### config.mk
export PLATFORM = ihp-sg13g2
export DESIGN_NAME = l2_stream_pointer
export DESIGN_NICKNAME = d
export VERILOG_FILES = /design/src/rtl/l2_stream_pointer.sv
export SDC_FILE = /design/constraint.sdc
export NUM_CORES = 1
export LEC_CHECK = 0
export BUFFER_PORTS_ARGS = -buffer_cell sg13g2_buf_2
export CAP_MARGIN = 20
export CORE_ASPECT_RATIO = 0.75
export CORE_MARGIN = 25
export CORE_UTILIZATION = 40
export CTS_CLUSTER_DIAMETER = 80
export CTS_CLUSTER_SIZE = 5
export DETAILED_ROUTE_END_ITERATION = 12
export MAX_ROUTING_LAYER = Metal4
export PLACE_DENSITY = 0.58
export SLEW_MARGIN = 20
export SYNTH_ARGS = -nofsm -noshare
export SYNTH_HDL_FRONTEND = slang
export SYNTH_SLANG_ARGS = --single-unit
### constraint.sdc
create_clock -name clk -period 7.1 [get_ports clk]
set_input_delay 1.42 -clock clk [delete_from_list [all_inputs] [get_ports clk]]
set_output_delay 1.42 -clock clk [all_outputs]
set_load 0.02 [all_outputs]
### src/rtl/l2_stream_pointer.sv
// Pointer/credit controller for one L2 stream buffer of l2_ncl lines.
// Optional simulation checks are enabled by defining L2_STREAM_PTR_ASSERT_EN.
module l2_stream_pointer #(
  parameter int unsigned addr_width   = 64,
  parameter int unsigned l2_ncl       = 256,
  parameter int unsigned l2_ncl_width = $clog2(l2_ncl),
  parameter int unsigned cl_bytes     = 128
) (
  input  logic                    clk,
  input  logic                    reset,
  input  logic                    i_rst_v,
  output logic                    i_rst_r,
  input  logic [addr_width-1:0]   i_rst_ea_b,
  input  logic [addr_width-1:0]   i_rst_ea_e,
  output logic                    o_rst_v,
  input  logic                    o_rst_r,
  output logic                    o_rst_end,
  input  logic                    i_rd_v,
  output logic                    i_rd_r,
  output logic                    o_addr_v,
  input  logic                    o_addr_r,
  output logic [l2_ncl_width-1:0] o_addr_ptr,
  output logic                    o_req_v,
  input  logic                    o_req_r,
  input  logic                    i_rsp_v,
  output logic                    i_rsp_r
);

  localparam int unsigned cl_shift = $clog2(cl_bytes);
  localparam int unsigned cnt_w    = addr_width - cl_shift;

  typedef logic [cnt_w-1:0] cnt_t;

  localparam cnt_t ncl_lines = cnt_t'(l2_ncl);

  cnt_t                    total;
  cnt_t                    issued;
  cnt_t                    received;
  cnt_t                    consumed;
  logic [l2_ncl_width-1:0] wr_ptr;
  logic [l2_ncl_width-1:0] rd_ptr;
  logic                    active;

  cnt_t line_b;
  cnt_t line_e;
  cnt_t in_flight;
  logic avail;
  logic done;
  logic rst_acc;
  logic rd_acc;
  logic req_acc;
  logic rsp_acc;

  assign line_b    = cnt_t'(i_rst_ea_b >> cl_shift);
  assign line_e    = cnt_t'(i_rst_ea_e >> cl_shift);
  assign in_flight = issued - consumed;
  assign avail     = received > consumed;
  assign done      = consumed == total;

  assign i_rst_r = (issued == received) & ~o_rst_v;
  assign i_rd_r  = active & ~i_rst_v & ~o_addr_v & ~o_rst_v & (avail | done);
  assign o_req_v = active & (issued < total) & (in_flight < ncl_lines);
  assign i_rsp_r = 1'b1;

  assign rst_acc = i_rst_v & i_rst_r;
  assign rd_acc  = i_rd_v & i_rd_r;
  assign req_acc = o_req_v & o_req_r;
  // Responses with nothing outstanding are stray and must not move the counters.
  assign rsp_acc = i_rsp_v & (issued != received);

  always_ff @(posedge clk or negedge reset) begin
    if (!reset) begin
      total      <= '0;
      issued     <= '0;
      received   <= '0;
      consumed   <= '0;
      wr_ptr     <= '0;
      rd_ptr     <= '0;
      active     <= 1'b0;
      o_rst_v    <= 1'b0;
      o_rst_end  <= 1'b0;
      o_addr_v   <= 1'b0;
      o_addr_ptr <= '0;
    end else begin
      if (rst_acc) begin
        total    <= (line_e > line_b) ? (line_e - line_b) : '0;
        issued   <= '0;
        received <= '0;
        consumed <= '0;
        wr_ptr   <= '0;
        rd_ptr   <= '0;
        active   <= 1'b1;
      end else begin
        if (req_acc) issued <= issued + cnt_t'(1);
        if (rsp_acc) begin
          received <= received + cnt_t'(1);
          wr_ptr   <= wr_ptr + 1'b1;
        end
        if (rd_acc && avail) begin
          consumed <= consumed + cnt_t'(1);
          rd_ptr   <= rd_ptr + 1'b1;
        end
      end

      // A read that finds nothing buffered can only mean the stream is finished.
      if (rst_acc) begin
        o_rst_v   <= 1'b1;
        o_rst_end <= 1'b0;
      end else if (rd_acc && !avail) begin
        o_rst_v   <= 1'b1;
        o_rst_end <= 1'b1;
      end else if (o_rst_r) begin
        o_rst_v   <= 1'b0;
      end

      if (rd_acc && avail) begin
        o_addr_v   <= 1'b1;
        o_addr_ptr <= rd_ptr;
      end else if (o_addr_r) begin
        o_addr_v   <= 1'b0;
      end
    end
  end

`ifdef L2_STREAM_PTR_ASSERT_EN
  logic                    addr_stall_q;
  logic [l2_ncl_width-1:0] addr_ptr_q;

  always_ff @(posedge clk or negedge reset) begin
    if (!reset) begin
      addr_stall_q <= 1'b0;
      addr_ptr_q   <= '0;
    end else begin
      addr_stall_q <= o_addr_v & ~o_addr_r;
      addr_ptr_q   <= o_addr_ptr;
    end
  end

  always_ff @(posedge clk) begin
    if (reset) begin
      if (i_rsp_v && (issued == received))
        $error("l2_stream_pointer: response with nothing outstanding");
      if (in_flight > ncl_lines)
        $error("l2_stream_pointer: occupancy above l2_ncl");
      if (!((consumed <= received) && (received <= issued) && (issued <= total)))
        $error("l2_stream_pointer: counter ordering broken");
      if (addr_stall_q && (o_addr_ptr != addr_ptr_q))
        $error("l2_stream_pointer: o_addr_ptr moved while stalled");
    end
  end
`endif

endmodule

==> flow_summary.json, run 1 <==
{
  "finalClockSkew_ps": 13.1,
  "cts_buffers": 61,
  "grt_pass1_wl_mm": 158,
  "cts_hold_buffers": 0,
  "drv_fanout": 0,
  "setup_tns_ps": 0,
  "swShare": 0.182,
  "grt_pass1_vias": 22300,
  "max_freq_mhz": 194,
  "rsz0062_at_grt": "no",
  "area_growth_pct": 4.87,
  "critPathRequiredTime_ps": 5680,
  "cts_sinks": 248,
  "slew_headroom": 0.733,
  "ios": 151,
  "die_area_um2": 141000,
  "place.gp.congestion": 0.678,
  "total_switching_power_w": 0.000758,
  "ctsResizeCount": 0,
  "critPathMaxFanout": 5,
  "hold_viol": 0,
  "synthCells": 3315,
  "grt_overflow_total": 0,
  "p_int_w": 0.00340,
  "synth_area_per_cell_um2": 12.7,
  "crit_path_end_kind": "output port",
  "drive_gt1_frac": 0.0677,
  "critPathArrivalTime_ps": 3740,
  "synth.largest_area_cell": "dfrbpq_1",
  "reg2reg_depth": 21,
  "ant_nets": 0,
  "antenna_found_initial": 0,
  "cap_violations": 0,
  "start_kind": "flop",
  "period_needed_ps": 5160,
  "syn-num-nets": 3451,
  "clkPwrFrac": 0.457,
  "dp_hpwl_mm": 90.1,
  "maxSlewViolCount": 0,
  "reg2reg_slack_ps": 2520,
  "synth_top_area_frac": 0.288,
  "drt_iter0_markers": 1385,
  "p_comb_frac": 0.076,
  "ff_latch_area_um2": 12100,
  "r2r-start": "issued[0]",
  "antenna_cells": 0,
  "die_width_um": 425,
  "pwr-share-seq": 0.467,
  "dr.pass1.iters": 5,
  "wirelength_mm": 107,
  "rr_endpoint": "issued[15]",
  "yosys_most_used_dff": "dfrbpq_1",
  "cts_setup_buffers": 0,
  "grt_max_degree": 9,
  "vdd_drop_max_uv": 2150,
  "synth_warnings": 1,
  "clkLatencyLatePin_ps": 290,
  "vias": 22200,
  "leakagePower_nw": 3880,
  "synth.yosys.seq_area_share": 0.288,
  "setup_viol": 0,
  "nets": 3453,
  "clock-root-buffer": "buf_16",
  "critPathKind": "flop to output port",
  "routedWlPerCell_um": 32.1,
  "worst_slew_pin_slew_ps": 670,
  "period_share": 0.727,
  "design.core.area_um2": 103000,
  "via_per_inst": 6.68,
  "hold_class": "flop to flop",
  "cts_max_path_buffers": 3,
  "die_y_um": 331,
  "n_fill_cell": 6495,
  "p_per_area_nw_per_um2": 94.1,
  "crit_path_end": "o_req_v",
  "status": "finished, final reports clean",
  "synth-seq-cells": 248,
  "final_util": 0.428,
  "total_power_w": 0.00416,
  "ys_types": 41,
  "h-tree-depth": 3,
  "synthTopCellsByArea": "dfrbpq_1 29%, xnor2_1 8.3%, o21ai_1 7.3%, xor2_1 5.7%, nand2_1 5.4%",
  "cts_tree": "built",
  "syn_area_um2": 42100,
  "cp-startpoint": "issued[0]",
  "initial_core_util": 0.408,
  "cts.clk_slew.worst_paths_ps": 20,
  "rows": 73,
  "gr-usage-all-layers": 0.133,
  "holdWs_ps": 286,
  "multiInputGateArea_um2": 25400,
  "taps": 0,
  "io_buffer_count": 135,
  "drcViolationCount": 0
}
-- per-layer routing --
layer	up-vias	global-route usage	wire length, um
Metal3	674	0.180	55800
Metal1	11200	-	-
Metal2	10300	0.202	45600
Metal5	-	-	0
Metal4	0	0.00340	5330
-- power groups by stage --
| stage | logic [W] | registers (W) | clock network, W |
|---|---|---|---|
| 2_1_floorplan | 0.000243 | 0.00193 | 0 |
| 3_3_place_gp | 0.000304 | 0.00196 | 0 |
| 3_5_place_dp | 0.000312 | 0.00196 | 0 |
| 4_1_cts | 0.000313 | 0.00195 | 0.00191 |
| 5_1_grt | 0.000347 | 0.00195 | 0.00197 |
| 6_report | 0.000314 | 0.00195 | 0.00190 |
-- critical path: stages, from the launching register on --
cell	delay, ps
dfrbpq_1	270
nand2b_1	130
o21ai_1	180
a221oi_1	130
o21ai_1	190
a21o_1	180
o21ai_1	140
o21ai_1	360
nor3_2	120
or4_1	300
a221oi_1	300
o21ai_1	140
mux2_1	190
nand4_1	180
nor4_2	330
and3_1	200
buf_2	110
-- per-stage QoR --
step / cell area, um2 / setup slack [ps] / std cells
6_report: 44200 / 1940 / 3325
4_1_cts: 44200 / 1960 / 3325
2_1_floorplan: 42100 / 3100 / 3315
3_3_place_gp: 41200 / 1830 / 3254
3_5_place_dp: 41200 / 1720 / 3254
5_1_grt: 44200 / 1640 / 3325
-- placed cells by master, fill, tap and decap left out, types with 5 or more instances in the layout --
cell type    n
nand4_1     82
nand2_1    312
mux2_1      20
nand2b_1   163
nor2b_1    110
xor2_1     165
or3_1       53
and3_1      24
a221oi_1    59
buf_16      65
nand3_1    111
and4_1      29
buf_1      201
inv_1      178
xnor2_1    242
and2_1      59
nor2_1     280
a22oi_1     42
nor2b_2      5
nand3b_1    17
nor3_1      56
or2_1       27
buf_2      135
dfrbpq_1   248
a21o_1      32
o21ai_1    337
a21oi_1    195
nor4_1      53
-- area by class of cell --
class,instances,area share
Clock buffer,68,0.0683
Clock inverter,3,0.000369
Inverter,176,0.0217
Multi-Input combinational cell,2493,0.574
Sequential cell,248,0.275
Tie cell,1,0.000164
Timing Repair Buffer,336,0.0607
-- how the worst min path moves through the flow --
stage,slack (ps),depth (start not counted),start,end
3_5_place_dp,280,2,o_rst_end,o_rst_end
3_3_place_gp,280,2,o_addr_ptr[3],o_addr_ptr[3]
5_1_grt,300,2,o_rst_end,o_rst_end
4_1_cts,290,2,o_rst_end,o_rst_end
2_1_floorplan,270,1,rd_ptr[7],rd_ptr[7]
6_report,290,2,o_addr_ptr[3],o_addr_ptr[3]
-- cell usage after synthesis (14+ instances only) --
library cell and n:
buf_1 270, nor4_1 53, mux2_1 20, and3_1 24, nor2b_1 110, nand2b_1 163
and2_1 59, or3_1 53, nand2_1 312, buf_8 14, xnor2_1 242, nand4_1 82
xor2_1 165, buf_4 31, nor2_1 280, a21oi_1 195, o21ai_1 337, nand3b_1 17
nor3_1 56, nand3_1 111, or2_1 27, a21o_1 32, a22oi_1 42, buf_2 77
a221oi_1 59, and4_1 29, inv_1 175, dfrbpq_1 248
-- registers in the layout (all words and copies together), names as in the netlist, 8 cells and up --
register,count
consumed,57
issued,57
o_addr_ptr,8
rd_ptr,8
received,57
total,57
-- cell families after synthesis --
kind of cell | after synthesis | share of synthesized area
AOI/OAI and AO/OA | 666 | 0.156
xor gates and xnor gates | 407 | 0.140
buffers and inverters | 573 | 0.110
DFF | 248 | 0.288
muxes | 21 | 0.00951
other | 1 | 0.000172
and+or+nand+nor | 1399 | 0.296
Power figures use the tool's default switching activity.
==> run 2: changes to the inputs <==
==> constraint.sdc (replaced) <==
create_clock -name clk -period 5.16 [get_ports clk]
set_input_delay 1.032 -clock clk [delete_from_list [all_inputs] [get_ports clk]]
set_output_delay 1.032 -clock clk [all_outputs]
set_load 0.02 [all_outputs]
==> run 2 against run 1 <==
Clock power is 37% higher. Design area is 0.25% higher. Core utilization is 0.11 points higher. Sequential power is 37% higher. Critical endpoint unchanged.
==> flow_summary.json, run 2 (synthesized netlist as in run 1, its figures left out) <==
{
  "crit_chain": "buf_1, nand2b_2, and2_1, nand3_1, nor4_2, nand2_1, o21ai_1, o21ai_1, buf_1, nand2b_1, and2_1, or3_1, a221oi_1, and4_1, nand4_1, nor4_2, and3_1, buf_2",
  "r2r-start": "issued[16]",
  "slew_headroom": 0.691,
  "ctsResizeCount": 0,
  "design.core.area_um2": 103000,
  "drv_fanout": 0,
  "clkLatencyLatePin_ps": 290,
  "layout_commonest_cell": "o21ai_1",
  "taps": 0,
  "period_needed_ps": 4740,
  "holdWs_ps": 282,
  "die_area_um2": 141000,
  "reg2reg_slack_ps": 860,
  "crit_cells": 18,
  "die_width_um": 425,
  "status": "finished, final reports clean",
  "vdd_drop_max_uv": 2590,
  "cts_hold_buffers": 0,
  "area_growth_pct": 5.14,
  "antenna_cells": 0,
  "cap_violations": 0,
  "wirelength_mm": 109,
  "period_share": 0.918,
  "grt_pass1_wl_mm": 161,
  "cts_max_path_buffers": 3,
  "gr-usage-all-layers": 0.135,
  "cpLargestDelayFamily": "simple AND/OR/NAND/NOR gates",
  "h-tree-depth": 3,
  "antenna_found_initial": 0,
  "n_fill_cell": 6459,
  "cpPeakStageDelay_ps": 280,
  "cts_setup_buffers": 0,
  "crit_slowest_cell": "nor4_2",
  "worst_slew_pin_slew_ps": 775,
  "io_buffer_count": 135,
  "place.gp.congestion": 0.675,
  "grt_pass1_vias": 22600,
  "crit_path_end_kind": "output port",
  "grt_max_degree": 9,
  "drcViolationCount": 0,
  "hold_viol": 0,
  "rr_endpoint": "issued[37]",
  "min_path_cells": 2,
  "ios": 151,
  "cts.clk_slew.worst_paths_ps": 20,
  "cts_buffers": 61,
  "dr.pass1.iters": 5,
  "leakagePower_nw": 3880,
  "hp-start": "o_addr_ptr[3]",
  "maxSlewViolCount": 0,
  "start_kind": "flop",
  "p_per_area_nw_per_um2": 129,
  "setup_tns_ps": 0,
  "setup_viol": 0,
  "vias": 22600,
  "critPathRequiredTime_ps": 4130,
  "critPathKind": "flop to output port",
  "finalClockSkew_ps": 9.88,
  "drive_gt1_frac": 0.0695,
  "via_per_inst": 6.76,
  "clock-root-buffer": "buf_16",
  "mostFrequentLayoutCells": "337 x o21ai_1, 312 x nand2_1, 280 x nor2_1, 248 x dfrbpq_1, 242 x xnor2_1",
  "dp_hpwl_mm": 91.5,
  "drt_iter0_markers": 1527,
  "hold_class": "flop to flop",
  "die_y_um": 331,
  "cp_num_buf_inv": 3,
  "critPathMaxFanout": 7,
  "ant_nets": 0,
  "nets": 3466,
  "critPathArrivalTime_ps": 3710,
  "routedWlPerCell_um": 32.5,
  "cts_tree": "built",
  "rows": 73,
  "reg2reg_depth": 21,
  "cp-startpoint": "issued[16]",
  "cts_sinks": 248,
  "min_to": "o_addr_ptr[3]",
  "max_freq_mhz": 211,
  "grt_overflow_total": 0,
  "rsz0062_at_grt": "no",
  "initial_core_util": 0.408
}
-- run 2: cell types whose count changed in the layout (fill, tap and decap cells not counted), sizes merged --
cell,before,now
buf,404,416
inv,179,180
-- run 2: metal layers --
| metal | vias up | GRT usage | wire length [um] |
|---|---|---|---|
| Metal1 | 11200 | - | - |
| Metal2 | 10600 | 0.202 | 46200 |
| Metal3 | 748 | 0.187 | 57500 |
| Metal4 | 0 | 0.00141 | 4920 |
| Metal5 | - | - | 0 |
-- run 2: metrics by stage --
stage / instances / setup WS [ps] / total power (W) / instance area, um2 / util
after CTS: 3338 / 436 / 0.00572 / 44300 / 0.429
final: 3338 / 423 / 0.00571 / 44300 / 0.429
after global placement: 3267 / 548 / 0.00311 / 41300 / 0.400
after global routing: 3338 / 181 / 0.00586 / 44300 / 0.429
after floorplan: 3315 / 1550 / 0.00299 / 42100 / -
after detailed placement: 3267 / 504 / 0.00312 / 41300 / 0.400
-- run 2: cell type report --
cell class	count	area, um2	share of cell area
Clock inverter	4	25.4	0.000573
Sequential cell	248	12100	0.274
Timing Repair Buffer	349	2810	0.0634
Multi-Input combinational cell	2493	25400	0.572
Inverter	176	960	0.0217
Tie cell	1	7.26	0.000164
Clock buffer	67	3000	0.0676
-- run 2: worst max path at each step --
| stage | end |
|---|---|
| detailed placement | total[51] |
| finish | o_req_v |
| global placement | total[2] |
| global route | o_req_v |
| floorplan | total[47] |
| CTS | o_req_v |
-- run 2: where the power goes --
part	total (W)	internal [W]	switching (W)
combinational	0.000431	0.000183	0.000247
clock	0.00260	0.00185	0.000744
sequential	0.00268	0.00263	0.0000528
total	0.00571	0.00466	0.00104
-- run 2: worst reg2reg max path, stage by stage, from the launching register on --
cell	delay (ps)
dfrbpq_1	270
buf_1	170
nand2b_2	130
and2_1	160
nand3_1	180
nor4_2	200
nand2_1	90
o21ai_1	220
o21ai_1	210
buf_1	180
nand2b_1	130
and2_1	110
or3_1	150
a221oi_1	240
and4_1	230
nand4_1	170
nor4_2	280
nand4_1	480
buf_4	200
buf_1	130
or3_1	170
a21oi_1	80
==> run 3: changes to the inputs <==
--- a/config.mk
+++ b/config.mk
@@ -5,7 +5,7 @@
 export SDC_FILE = /design/constraint.sdc
 export NUM_CORES = 1
 export LEC_CHECK = 0
-export BUFFER_PORTS_ARGS = -buffer_cell sg13g2_buf_2
+export BUFFER_PORTS_ARGS = -buffer_cell sg13g2_buf_1
 export CAP_MARGIN = 20
 export CORE_ASPECT_RATIO = 0.75
 export CORE_MARGIN = 25
==> run 3 against run 2 <==
Register-to-register slack better by 40 ps. Final cell count is 0.18% lower. Maximum frequency up 0.57%.
==> flow_summary.json, run 3 (synthesized netlist as in run 1, its figures left out) <==
{
  "status": "finished, final reports clean",
  "clkLatencyLatePin_ps": 300,
  "p_per_area_nw_per_um2": 129,
  "period_needed_ps": 4710,
  "cp-startpoint": "issued[31]",
  "rsz0062_at_grt": "no",
  "vdd_drop_max_uv": 6750,
  "critPathKind": "flop to output port",
  "total_power_w": 0.00568,
  "hold_class": "flop to flop",
  "cts_max_path_buffers": 3,
  "grt_pass1_wl_mm": 159,
  "ctsResizeCount": 0,
  "nets": 3461,
  "leakagePower_nw": 3890,
  "drv_fanout": 0,
  "cts_hold_buffers": 0,
  "place.gp.congestion": 0.697,
  "die_y_um": 331,
  "area_growth_pct": 4.45,
  "dp_hpwl_mm": 90.2,
  "dr_wl_metal4_mm": 4.78,
  "grt_max_degree": 9,
  "r2r-start": "issued[31]",
  "hp-start": "o_addr_ptr[3]",
  "wl_metal2_mm": 45.2,
  "critPathRequiredTime_ps": 4130,
  "critPathMaxFanout": 8,
  "routedWlPerCell_um": 32.0,
  "drcViolationCount": 0,
  "hold_viol": 0,
  "die_area_um2": 141000,
  "ff_latch_area_um2": 12100,
  "finalClockSkew_ps": 14.3,
  "vias": 22400,
  "cts_buffers": 60,
  "dp_slack_ps": 582,
  "wl_metal3_mm": 56.7,
  "grt_pass1_vias": 22700,
  "wirelength_mm": 107,
  "setup_viol": 0,
  "start_kind": "flop",
  "via_per_inst": 6.72,
  "cts.clk_slew.worst_paths_ps": 20,
  "critPathArrivalTime_ps": 3680,
  "gr-usage-all-layers": 0.134,
  "maxSlewViolCount": 0,
  "h-tree-depth": 3,
  "initial_core_util": 0.408,
  "mostFrequentLayoutCells": "339 x buf_1, 337 x o21ai_1, 312 x nand2_1, 280 x nor2_1, 248 x dfrbpq_1",
  "setup_tns_ps": 0,
  "layout_commonest_cell": "buf_1",
  "ant_nets": 0,
  "clock-root-buffer": "buf_16",
  "period_share": 0.913,
  "ios": 151,
  "finalWorstSetupSlack_ps": 450,
  "drt_iter0_markers": 1551,
  "n_fill_cell": 6493,
  "cts_sinks": 248,
  "slew_headroom": 0.714,
  "cap_violations": 0,
  "drive_gt1_frac": 0.0285,
  "multiInputGateArea_um2": 25400,
  "design.core.area_um2": 103000,
  "crit_path_end_kind": "output port",
  "dr.pass1.iters": 5,
  "cts_tree": "built",
  "antenna_cells": 0,
  "worst_slew_pin_slew_ps": 717,
  "grt_overflow_total": 0,
  "die_width_um": 425,
  "antenna_found_initial": 0,
  "final_util": 0.427,
  "rows": 73,
  "max_freq_mhz": 212,
  "taps": 0,
  "io_buffer_count": 135,
  "cts_setup_buffers": 0
}
## run 3: cell types whose count changed in the layout (fill, tap and decap cells not counted), sizes merged
cell,delta
inv,-1
buf,-5
## run 3: final timing paths
path	depth (start not counted)	endpoint	slack, ps
worst max-delay path	17	o_req_v	450
worst min-delay path	2	o_addr_ptr[3]	290
worst max register to register	20	issued[37]	900
worst min register to register	2	o_addr_ptr[3]	290
max in group asynchronous	6	received[45]	2880
min in group asynchronous	2	issued[8]	1330
## run 3: report_power, final
| group | total [W] | internal (W) | switching (W) |
|---|---|---|---|
| Clock | 0.00258 | 0.00184 | 0.000738 |
| Combinational | 0.000422 | 0.000173 | 0.000249 |
| Sequential | 0.00268 | 0.00263 | 0.0000514 |
| Total | 0.00568 | 0.00464 | 0.00104 |
## run 3: cell type report
cell class              count  area share
clock inverters             3    0.000412
flip-flops and latches    248       0.276
multi-input cells        2493       0.576
inverters                 176      0.0218
clock buffers              66      0.0675
tie cells                   1    0.000165
repair buffers            345      0.0579
## run 3: critical path, stage by stage (launching register included)
cell      delay, ps
dfrbpq_1        260
buf_1           200
nand2b_1        180
and2_1          160
nand2b_1         70
o21ai_1         210
a221oi_1        180
o21ai_1         190
nor4_1          190
nand4_1         190
nor3_1          140
nand4_1         130
nor4_1          290
and4_1          230
nand4_1         140
nor4_2          290
and3_1          190
buf_1           130
## run 3: metrics by stage
stage               hold slack, ps  std cells  cell area [um2]
floorplan                      270       3315            42100
global placement               274       3263            41000
detailed placement             288       3263            41000
CTS                            295       3332            44000
global route                   307       3332            44000
finish                         293       3332            44000
## run 3: per-layer routing
layer,global-route usage,share of wire
Metal2,0.200,0.42
Metal3,0.185,0.53
Metal5,-,0
Metal4,0.00319,0.045
